## config.mk

```make
export PLATFORM = ihp-sg13g2
export DESIGN_NAME = id_ex_operand_stage
export DESIGN_NICKNAME = d
export VERILOG_FILES = /design/src/rtl/id_ex_operand_stage.sv
export SDC_FILE = /design/constraint.sdc
export NUM_CORES = 1
export LEC_CHECK = 0
export ABC_CLOCK_PERIOD_IN_PS = 1900
export BUFFER_PORTS_ARGS = -buffer_cell sg13g2_buf_2
export CAP_MARGIN = 15
export CORE_UTILIZATION = 40
export CTS_CLUSTER_SIZE = 4
export DETAILED_ROUTE_END_ITERATION = 16
export MAX_ROUTING_LAYER = Metal4
export PLACE_DENSITY = 0.64
export SLEW_MARGIN = 20
export SYNTH_ARGS = -nofsm -noshare
export SYNTH_HDL_FRONTEND = slang
export SYNTH_SLANG_ARGS = --single-unit
```

## constraint.sdc

```tcl
create_clock -name Clk -period 1.9 [get_ports Clk]
set_clock_uncertainty 0.1 [all_clocks]
set_input_delay 0.38 -clock Clk [delete_from_list [all_inputs] [get_ports Clk]]
set_output_delay 0.38 -clock Clk [all_outputs]
set_load 0.02 [all_outputs]
```

## src/rtl/id_ex_operand_stage.sv

```systemverilog
// ID/EX pipeline register: resolves both ALU operands through EX/MEM/WB forwarding,
// detects load-use hazards (stall + bubble) and supports a branch flush.
module id_ex_operand_stage #(
  parameter int WIDTH   = 32,
  parameter int REGBITS = 5
) (
  input  logic               Clk,
  input  logic               Rst_n,
  input  logic               DecValid,
  input  logic [REGBITS-1:0] DecRs,
  input  logic [REGBITS-1:0] DecRt,
  input  logic [REGBITS-1:0] DecRd,
  input  logic [WIDTH-1:0]   DecRsData,
  input  logic [WIDTH-1:0]   DecRtData,
  input  logic [WIDTH-1:0]   DecImm,
  input  logic               DecAluSrc,
  input  logic [2:0]         DecAluCtrl,
  input  logic               DecRegWrite,
  input  logic               DecMemRead,
  input  logic               DecMemWrite,
  input  logic [WIDTH-1:0]   ExAluResult,
  input  logic               MemRegWrite,
  input  logic [REGBITS-1:0] MemRd,
  input  logic [WIDTH-1:0]   MemResult,
  input  logic               WbRegWrite,
  input  logic [REGBITS-1:0] WbRd,
  input  logic [WIDTH-1:0]   WbResult,
  input  logic               Flush,
  output logic               ExValid,
  output logic [WIDTH-1:0]   In0,
  output logic [WIDTH-1:0]   In1,
  output logic [WIDTH-1:0]   ExStoreData,
  output logic [2:0]         AluCtrl,
  output logic [REGBITS-1:0] ExRd,
  output logic               ExRegWrite,
  output logic               ExMemRead,
  output logic               ExMemWrite,
  output logic               StallDec
);

  localparam logic [2:0] ALU_ADD = 3'b010;

  logic             rs_used;
  logic             rt_used;
  logic             hz;
  logic [WIDTH-1:0] fwd_rs;
  logic [WIDTH-1:0] fwd_rt;

  // Youngest producer wins; a load in EX has no result yet and is left to the stall.
  function automatic logic [WIDTH-1:0] forward(input logic [REGBITS-1:0] s,
                                               input logic [WIDTH-1:0]   rf);
    logic [WIDTH-1:0] r;
    r = rf;
    if (s != '0) begin
      if (ExValid && ExRegWrite && !ExMemRead && ExRd == s) r = ExAluResult;
      else if (MemRegWrite && MemRd == s)                   r = MemResult;
      else if (WbRegWrite && WbRd == s)                     r = WbResult;
    end
    return r;
  endfunction

  always_comb begin
    rs_used = DecValid;
    rt_used = DecValid & (~DecAluSrc | DecMemWrite);
    fwd_rs  = forward(DecRs, DecRsData);
    fwd_rt  = forward(DecRt, DecRtData);
    hz      = ExValid & ExMemRead & (ExRd != '0) &
              ((rs_used & (ExRd == DecRs)) | (rt_used & (ExRd == DecRt)));
  end

  assign StallDec = Rst_n & hz & ~Flush;

  always_ff @(posedge Clk) begin
    if (!Rst_n) begin
      ExValid     <= 1'b0;
      In0         <= '0;
      In1         <= '0;
      ExStoreData <= '0;
      AluCtrl     <= '0;
      ExRd        <= '0;
      ExRegWrite  <= 1'b0;
      ExMemRead   <= 1'b0;
      ExMemWrite  <= 1'b0;
    end else if (Flush || hz || !DecValid) begin
      ExValid     <= 1'b0;
      In0         <= '0;
      In1         <= '0;
      ExStoreData <= '0;
      AluCtrl     <= ALU_ADD;
      ExRd        <= '0;
      ExRegWrite  <= 1'b0;
      ExMemRead   <= 1'b0;
      ExMemWrite  <= 1'b0;
    end else begin
      ExValid     <= 1'b1;
      In0         <= fwd_rs;
      In1         <= DecAluSrc ? DecImm : fwd_rt;
      ExStoreData <= fwd_rt;
      AluCtrl     <= DecAluCtrl;
      ExRd        <= DecRd;
      ExRegWrite  <= DecRegWrite;
      ExMemRead   <= DecMemRead;
      ExMemWrite  <= DecMemWrite;
    end
  end

endmodule
```

Yosys cells after proc, flatten, opt, wreduce, memory -nomap -nowiden --
Index checks and enable logic that the tools add are counted. W data, S select, Z words.
Word-level totals: output and inout port bits 109, bits in registers 108, input port bits 230
Cells by class: multiplexer cells 11, eq/ne operators 6, bitwise operators 13, reduce and logical (&&, ||, !) cells 16
Operators with widths (number):
- $mux W32 | 9
- $eq A5 B5 Y1 | 6
- $reduce_bool A5 Y1 | 3
- $and A1 B1 Y1 | 8
- $logic_and A1 B1 Y1 | 8
- $not A1 Y1 | 3
- $logic_not A1 Y1 | 2
- $logic_or A1 B1 Y1 | 2
- $mux W2 | 1
- $or A1 B1 Y1 | 2
- $reduce_or A2 Y1 | 1
- $mux W1 | 1

Depth between registers and ports, before layout --
Gate-level depths: netlist of the first run.
depth after elaboration 9, depth in mapped cells 12, depth with buffers taken out 7

Least setup slack after synthesis of the first run --
OpenSTA, ideal clock, no wires.
path kind in2out, start point in DecRt[0], end point out StallDec, stages 6, data required time 1420 ps, buffers on the path 1, setup slack 258 ps, data arrival time 1162 ps, path through buf_8 > xnor2_1 > nand3_1 > nor4_1 > o21ai_1 > nor2_1
On the way: word-level cells in the longest chain between the ends 6
Ends and longest elaborated chain:
- start: declaration | RTL line 11 | input logic [REGBITS-1:0] DecRt,
- $eq A5 B5 Y1 | RTL line 68 | ((rs_used & (ExRd == DecRs)) | (rt_used & (ExRd == DecRt)));
- $and A1 B1 Y1 | RTL line 68
- $or A1 B1 Y1 | RTL line 68
- $and A1 B1 Y1 | RTL line 67 | hz = ExValid & ExMemRead & (ExRd != '0) &
- $and A1 B1 Y1 (2 in a row) | RTL line 71 | assign StallDec = Rst_n & hz & ~Flush;
- end: declaration | RTL line 38 | output logic StallDec
Every way passes these cells.

Worst setup path in the final report of the first run --
start point reg ExRd[0], end point out StallDec
On the way: word-level cells in the longest chain between the ends 6
Ends and longest elaborated chain:
- start: declaration | RTL line 34 | output logic [REGBITS-1:0] ExRd,
- start signal: assignment | RTL line 100 | ExRd <= DecRd;
- $eq A5 B5 Y1 | RTL line 68
- $and A1 B1 Y1 | RTL line 68
- $or A1 B1 Y1 | RTL line 68
- $and A1 B1 Y1 * | RTL line 67
- $and A1 B1 Y1 * (2 in a row) | RTL line 71
Mark *: on every way between the ends. The rest lies on a longest branch, timed or not.

==> results of run 1 <==
[where the power goes]
part,internal (uW),total (uW),switching (uW)
combinational,344,797,453
sequential,3160,3170,15.1
clock,1270,2000,724
[layout by cell type, fill, tap and decap left out, types with 2 or more instances in the layout]
cell type and count:
nor2b_1 3, buf_2 374, nand2b_1 3, a21oi_1 118
a221oi_1 107, nor2_2 3, a21o_1 2, xor2_1 16
buf_8 25, and3_1 12, nand3_1 30, tiehi 108
inv_1 80, nand2b_2 2, a22oi_1 59, nor2_1 45
nor3_1 16, buf_4 11, buf_16 16, mux2_1 21
buf_1 102, or3_1 11, and2_1 32, o21ai_1 55
nor4_2 14, nand3b_1 3, and4_1 9, xnor2_1 16
dfrbpq_1 107, nand2_1 37, nor4_1 28
[per-stage QoR]
step	util	total power, uW	setup slack [ns]	setup TNS (ns)	area, um^2
finish	0.552	5960	0.102	0	19300
global route	0.552	6150	-0.0173	-0.0173	19300
CTS	0.551	5980	0.00833	0	19300
detailed placement	0.529	3980	-0.0892	-0.354	18500
global placement	0.529	3970	-0.0957	-0.0957	18500
floorplan	-	3610	0.258	0	15100
[flip-flops by register name (all words and copies together), names as in the netlist]
name         count
ExStoreData     32
In0             32
In1             32
ExRd             5
AluCtrl          3
ExMemRead        1
ExMemWrite       1
ExRegWrite       1
ExValid          1
[logic make-up (layout without fill, tap and decap cells)]
logic type             Yosys count  in the layout  share of synthesized area
AND/OR/NAND/NOR                251            251                      0.176
buffers and inverters          184            609                      0.129
flip-flops                     108            108                      0.370
XOR/XNOR                        32             32                     0.0325
multiplexers                    21             21                     0.0267
AO/OA/AOI/OAI                  341            341                      0.265
other                            1            108                   0.000508
[worst max-delay path: cells and delay by family (launching register included)]
kind | cells | cell delay, ns
flops | 1 | 0.24
compound gates | 1 | 0.13
xor+xnor | 1 | 0.11
simple gates | 3 | 0.43
buf+inv | 1 | 0.11
[per-layer routing]
layer   part of all wire  global-route usage
Metal5                 0                   -
Metal4             0.055             0.00538
Metal3              0.49               0.215
Metal2              0.46               0.279
[cell type report]
class                      count  area share
timing repair buffer         511       0.252
inverter                      77      0.0218
clock buffer                  17      0.0388
sequential                   108       0.274
multi-input combinational    645       0.371
tie                          108      0.0406
clock inverter                 4     0.00113
[timing repair]
| action | in CTS | in global routing |
|---|---|---|
| hold buffers | 0 | 0 |
| resized for setup | 0 | 3 |
| hold endpoints to repair | 0 | 0 |
| setup buffers | 1 | 1 |
| pin swaps | 1 | 2 |
| setup endpoints to repair | 1 | 2 |
| cloned | 0 | 0 |
[worst max-delay path by stage]
stage,endpoint,cells after the start
2_1_floorplan,StallDec,6
3_3_place_gp,ExStoreData[28],9
3_5_place_dp,ExStoreData[28],9
4_1_cts,StallDec,6
5_1_grt,ExStoreData[28],7
6_report,StallDec,6
==> results.cfg, run 1 <==
[layout]
final_nets = 1698
areaGrowthSynthToFinish_pct = 35.0
multi_input_area_um2 = 7160
nFillCells = 2054
fin_cells = 1470
num_antenna_cells = 0
register_area_um2 = 5290
layout-drive-gt1-share = 0.305

[clock_network]
clk_pin_slew_worst_paths_ns = 0.03
clock-sinks = 108
cts_buffer_depth = 2
cts-root-buf = buf_8
clk_latency_ns = 0.32
htree_num_levels = 4
cts_tree = built
cts_buffers = 17

[floorplan]
core_um2 = 34900
initial_core_util = 0.409
io-pin-count = 339
taps = 0
die_y_um = 224
rows = 49
die_area_um2 = 50200
die_w_um = 224

[sta]
slew_viol_final = 0
max_slew_margin = 0.893
period_needed_ns = 1.80
hold_ws_ns = 0.105
layout_worst_path_cycle_share = 0.946
drv_fanout = 1
rsz0062_at_grt = true
worstMarginPinSlew_ns = 0.268
finalSetupViolations = 0
fmax_mhz = 556
hold_viol_final = 0

[worst_setup_path]
r2r_setup_slack_ns = 0.15
cp.arrival_ns = 1.32
rr_startpoint = ExRd[0]
cp.required_ns = 1.42
crit_type = flip-flop to output pin
crit_chain = xnor2_1, nand3_1, nor4_2, o21ai_1, nor2_1, buf_2
r2r-end = ExStoreData[28]
cpPeakStageDelay_ns = 0.24
critPathMaxFanout = 4
ff2ff_path_depth = 9
crit_start = ExRd[0]
start_kind = flip-flop
slowest_stage = dfrbpq_1
crit_path_end_kind = output pin

[synth]
ys_top_cells_by_count = 118 x a21oi_1, 108 x dfrbpq_1, 107 x a221oi_1
yosys-top-cells-area = dfrbpq_1 37%, a221oi_1 11%, a21oi_1 7.5%
synth_cells = 938
yosysSeqAreaShare = 0.370
synth_top_cell_area_share = 0.370
yosysMostFrequentCell = a21oi_1
yosysUniqueCellTypes = 35
yosys_most_used_dff = dfrbpq_1
yosysWarnings = 1
avgSynthCellArea_um2 = 15.2
syn_area_um2 = 14300
synth-seq-cells = 108
synth_area_leader_cell = dfrbpq_1

[drt]
vias = 9123
drt_pre_antenna_iters = 4
ant_nets = 0
metal2Wirelength_um = 22000
drc = 0
post_drt_wl_per_cell_um = 32.8
wl_metal4_um = 2660
vias_per_cell = 6.21
dr.first_iter.drc_count = 725
routed_wl_um = 48300
dr_wl_metal3_um = 23600

[placement]
post-dp-hpwl_um = 40200
place_congestion = 0.749
numPlacedInstances = 1447
port_buffers = 338

[power_and_ir_drop]
ir_drop_mv = 11.7
power_leakage_uw = 1.08
power_density_nw_per_um2 = 309

[global_route]
grt_max_degree = 17
grt_pass1_wl_um = 69900
grt_usage = 0.171
antenna_found_initial = 0
grt_pass1_vias = 9206
overflow = 0

[min_path]
min-delay-start = DecMemRead
worstHoldPathType = input port to flip-flop
hold_depth = 2
holdPathEnd = ExMemRead

[flow_run]
drv_cap = 0

[status]
violations = fanout limit
status = complete, but fails checks
No activity file was read; power rests on OpenSTA's default activity.
==> run 2: changes to the inputs <==
--- a/config.mk
+++ b/config.mk
@@ -5,14 +5,14 @@
 export SDC_FILE = /design/constraint.sdc
 export NUM_CORES = 1
 export LEC_CHECK = 0
-export ABC_CLOCK_PERIOD_IN_PS = 1900
+export ABC_CLOCK_PERIOD_IN_PS = 1500
 export BUFFER_PORTS_ARGS = -buffer_cell sg13g2_buf_2
 export CAP_MARGIN = 15
 export CORE_UTILIZATION = 40
 export CTS_CLUSTER_SIZE = 4
 export DETAILED_ROUTE_END_ITERATION = 16
 export MAX_ROUTING_LAYER = Metal4
-export PLACE_DENSITY = 0.64
+export PLACE_DENSITY = 0.67
 export SLEW_MARGIN = 20
 export SYNTH_ARGS = -nofsm -noshare
 export SYNTH_HDL_FRONTEND = slang
==> constraint.sdc (replaced) <==
create_clock -name Clk -period 1.5 [get_ports Clk]
set_clock_uncertainty 0.1 [all_clocks]
set_input_delay 0.3 -clock Clk [delete_from_list [all_inputs] [get_ports Clk]]
set_output_delay 0.3 -clock Clk [all_outputs]
set_load 0.02 [all_outputs]
==> run 2 against run 1 <==
Effect of this change: the run ends with fanout limit, setup timing unresolved; worst hold slack worse by 0.055 ns; sequential power grew 27%; core utilization is 8.6 points higher; critical path type unchanged; largest power group unchanged.
==> results.cfg, run 2 (synthesis gave the netlist of run 1 again) <==
[drt]
ant_nets = 0
vias = 9934
vias_per_cell = 6.22
drc = 0
dr.first_iter.drc_count = 673
drt_pre_antenna_iters = 5
post_drt_wl_per_cell_um = 32.5
routed_wl_um = 51900

[layout]
layout-drive-gt1-share = 0.376
fin_util = 0.638
nFillCells = 1829
num_antenna_cells = 0
areaGrowthSynthToFinish_pct = 56.0
final_cell_mix = 390 x buf_2, 138 x buf_1, 108 x tiehi, 107 x a221oi_1, 103 x dfrbpq_1
final_common_cell = buf_2
final_nets = 1825
fin_cells = 1597
reg_top3 = ExStoreData: 32 flops, In0: 32 flops, In1: 32 flops

[power_and_ir_drop]
power_leakage_uw = 0.971
power_density_nw_per_um2 = 348
ir_drop_mv = 10.9

[floorplan]
taps = 0
die_w_um = 224
initial_core_util = 0.409
io-pin-count = 339
die_area_um2 = 50200
rows = 49
core_um2 = 34900
die_y_um = 224

[global_route]
grt_usage = 0.183
overflow = 0
grt_max_degree = 17
grt_pass1_wl_um = 75100
antenna_found_initial = 0
grt_pass1_vias = 9907

[sta]
finalSetupViolations = 46
period_needed_ns = 1.63
slew_viol_final = 0
drv_fanout = 1
layout_worst_path_cycle_share = 1.09
rsz0062_at_grt = true
hold_viol_final = 0
worstMarginPinSlew_ns = 0.254
fmax_mhz = 613
finalWorstSetupSlack_ns = -0.131
setup_tns_ns = -1.34
max_slew_margin = 0.899

[clock_network]
cts_tree = built
clk_latency_ns = 0.30
cts-root-buf = buf_8
clk_pin_slew_worst_paths_ns = 0.03
cts_buffer_depth = 2
htree_num_levels = 4
cts-hold-fix-buffers = 0
cts_buffers = 17
clock-sinks = 108

[status]
violations = fanout limit, setup timing
status = complete, but fails checks

[worst_setup_path]
crit_chain = xnor2_1, nand3_1, nor4_2, o21ai_1, buf_4, nor2_2, buf_8
critPathBufInv = 2
crit_path_end_kind = output pin
crit_type = flip-flop to output pin
slowest_stage = dfrbpq_2
critPathMaxFanout = 3
cpPeakStageDelay_ns = 0.20
r2r_setup_slack_ns = -0.07
start_kind = flip-flop
cp.required_ns = 1.10
cpLargestDelayFamily = simple AND/OR/NAND/NOR gates
cp.arrival_ns = 1.23

[placement]
port_buffers = 338
numPlacedInstances = 1552
place_congestion = 0.744
place_ws_ns = -0.396
post-dp-hpwl_um = 42300

[flow_run]
drv_cap = 0

[min_path]
worstHoldPathType = input port to flip-flop
## run 2: cell types whose count changed in the layout (fill, tap and decap cells not counted), sizes merged
cell	before	now
buf	528	655
## run 2: metal layers
layer   up-vias  GRT usage  wire [um]
Metal1     4788          -          -
Metal2     4622      0.312      24500
Metal3      524      0.220      24100
Metal4        0    0.00529       3210
Metal5        -          -          0
## run 2: where the power goes
part           total, uW  switching (uW)  internal, uW
registers           4020            17.5          4000
logic               1210             641           572
clock network       2520             915          1610
total               7750            1570          6180
## run 2: worst paths after layout
kind                           to       from  depth (start not counted)
setup / recovery         StallDec    ExRd[0]                          7
hold / removal            ExRd[1]   DecRd[1]                          2
setup reg to reg  ExStoreData[28]    ExRd[2]                          9
hold reg to reg        AluCtrl[1]  ExMemRead                          6
## run 2: through the flow
step / cell area, um^2 / hold slack (ns) / power [uW]
after floorplan: 15100 / 0.287 / 4570
after global placement: 20100 / 0.351 / 5130
after detailed placement: 20100 / 0.351 / 5150
after CTS: 21400 / 0.0275 / 7690
after global routing: 22300 / 0.0197 / 7980
final: 22300 / 0.0501 / 7750
## run 2: repair_timing
action                                  in CTS  in global routing
pin swaps                                   14                 57
setup buffers                               19                 10
endpoints found under the setup margin      94                107
resized for setup                           50                100
gates cloned                                 0                  0
## run 2: layout make-up
type,count,area [um^2],area share
Clock buffer,17,749,0.0336
Clock inverter,4,21.8,0.000977
Inverter,77,432,0.0194
Multi-Input combinational cell,645,7540,0.338
Sequential cell,108,5300,0.238
Tie cell,108,784,0.0352
Timing Repair Buffer,638,7470,0.335
==> run 3: changes to the inputs <==
--- a/config.mk
+++ b/config.mk
@@ -11,7 +11,6 @@
 export CORE_UTILIZATION = 40
 export CTS_CLUSTER_SIZE = 4
 export DETAILED_ROUTE_END_ITERATION = 16
-export MAX_ROUTING_LAYER = Metal4
 export PLACE_DENSITY = 0.67
 export SLEW_MARGIN = 20
 export SYNTH_ARGS = -nofsm -noshare
==> run 3 against run 2 <==
Effect of this change: the flow still finishes with violations (fanout limit, setup timing); sequential cell count is the same; maximum frequency fell by 0.24%; non-clock buffer count rose by 1; critical path type unchanged; critical endpoint unchanged; largest cell class unchanged.
==> results.cfg, run 3 (synthesis gave the netlist of run 1 again) <==
[global_route]
antenna_found_initial = 0
overflow = 0
grt_max_degree = 17
grt_usage = 0.132
grt_pass1_wl_um = 74900
grt_pass1_vias = 9806

[worst_setup_path]
crit_path_end_kind = output pin
crit_chain = xnor2_1, nand3_1, nor4_2, o21ai_1, buf_4, nor2_2, buf_8
cpLargestDelayFamily = simple AND/OR/NAND/NOR gates
crit_type = flip-flop to output pin
slowest_stage = dfrbpq_2
cp.required_ns = 1.10
cp.arrival_ns = 1.23
critPathBufInv = 2
start_kind = flip-flop
critPathMaxFanout = 3
cpPeakStageDelay_ns = 0.20

[clock_network]
clock-sinks = 108
cts-hold-fix-buffers = 0
cts_tree = built
cts-root-buf = buf_8
htree_num_levels = 4
clk_pin_slew_worst_paths_ns = 0.03
cts_buffers = 17
clk_latency_ns = 0.30
cts_buffer_depth = 2

[layout]
num_antenna_cells = 0
reg_top3 = ExStoreData: 32 flops, In0: 32 flops, In1: 32 flops
final_common_cell = buf_2
final_nets = 1826
final_cell_mix = 389 x buf_2, 139 x buf_1, 108 x tiehi, 107 x a221oi_1, 103 x dfrbpq_1
layout-drive-gt1-share = 0.374
areaGrowthSynthToFinish_pct = 55.9

[drt]
dr.first_iter.drc_count = 736
post_drt_wl_per_cell_um = 32.5
vias = 9897
routed_wl_um = 51900
vias_per_cell = 6.19
drc = 0
drt_pre_antenna_iters = 5
ant_nets = 0

[sta]
hold_viol_final = 0
period_needed_ns = 1.63
setup_tns_ns = -1.23
slew_viol_final = 0
fmax_mhz = 612
worstMarginPinSlew_ns = 0.248
rsz0062_at_grt = true
finalWorstSetupSlack_ns = -0.135
drv_fanout = 1
layout_worst_path_cycle_share = 1.09
max_slew_margin = 0.901
finalSetupViolations = 38

[floorplan]
rows = 49
die_y_um = 224
io-pin-count = 339
die_area_um2 = 50200
core_um2 = 34900
taps = 0
initial_core_util = 0.409
die_w_um = 224

[placement]
post-dp-hpwl_um = 42300
place_congestion = 0.592
place_ws_ns = -0.396
port_buffers = 338

[status]
violations = fanout limit, setup timing
status = complete, but fails checks

[power_and_ir_drop]
power_density_nw_per_um2 = 348
ir_drop_mv = 11.0
power_leakage_uw = 0.970

[min_path]
worstHoldPathType = input port to flip-flop

[flow_run]
drv_cap = 0
## run 3: path summary, 6_finish.rpt
path / endpoint / slack, ns / startpoint / cells past startpoint
worst min register to register: AluCtrl[1] / 0.52 / ExMemRead / 6
worst max register to register: ExStoreData[28] / -0.09 / ExRd[2] / 9
worst max-delay path: StallDec / -0.13 / ExRd[0] / 7
worst min-delay path: ExRd[1] / 0.05 / DecRd[1] / 2
## run 3: timing repair
item                                    CTS  global route
endpoints found under the setup margin   94           107
gates resized for setup                  50            97
hold endpoints to repair                  0             0
setup buffers                            19            11
pin swaps                                14            55
## run 3: per-layer routing
metal,up-vias,GRT usage,wire (um)
Metal1,4789,-,-
Metal2,4592,0.315,24700
Metal3,507,0.220,24000
Metal4,9,0.00252,3150
Metal5,-,0,56
## run 3: cell type report
type                            count  area, um^2
Fill cell                        1837       12700
Multi-Input combinational cell    645        7520
Timing Repair Buffer              639        7470
Sequential cell                   108        5300
Tie cell                          108         784
Clock buffer                       17         749
Inverter                           77         432
Clock inverter                      4        21.8
## run 3: power by group
group,internal [uW],switching [uW],total [uW]
clock,1610,913,2520
sequential,4000,18.0,4020
combinational,570,639,1210
total,6180,1570,7750
## run 3: worst register-to-register path: stages, from the launching register on
cell and delay, ns:
dfrbpq_2 0.20, xor2_1 0.15, buf_2 0.11, nor4_2 0.04, o21ai_1 0.14, buf_1 0.11, nand2b_2 0.14, buf_8 0.15
buf_16 0.09, a221oi_1 0.17
## run 3: stage by stage
stage	instances	power [uW]	hold WS, ns	instance area (um^2)	utilization
6_report	1598	7750	0.0502	22300	0.638
5_1_grt	1598	7980	0.0202	22300	0.638
4_1_cts	1591	7690	0.0275	21400	0.611
3_5_place_dp	1552	5150	0.351	20100	0.575
3_3_place_gp	1550	5130	0.351	20100	0.574
2_1_floorplan	1045	4570	0.287	15100	-
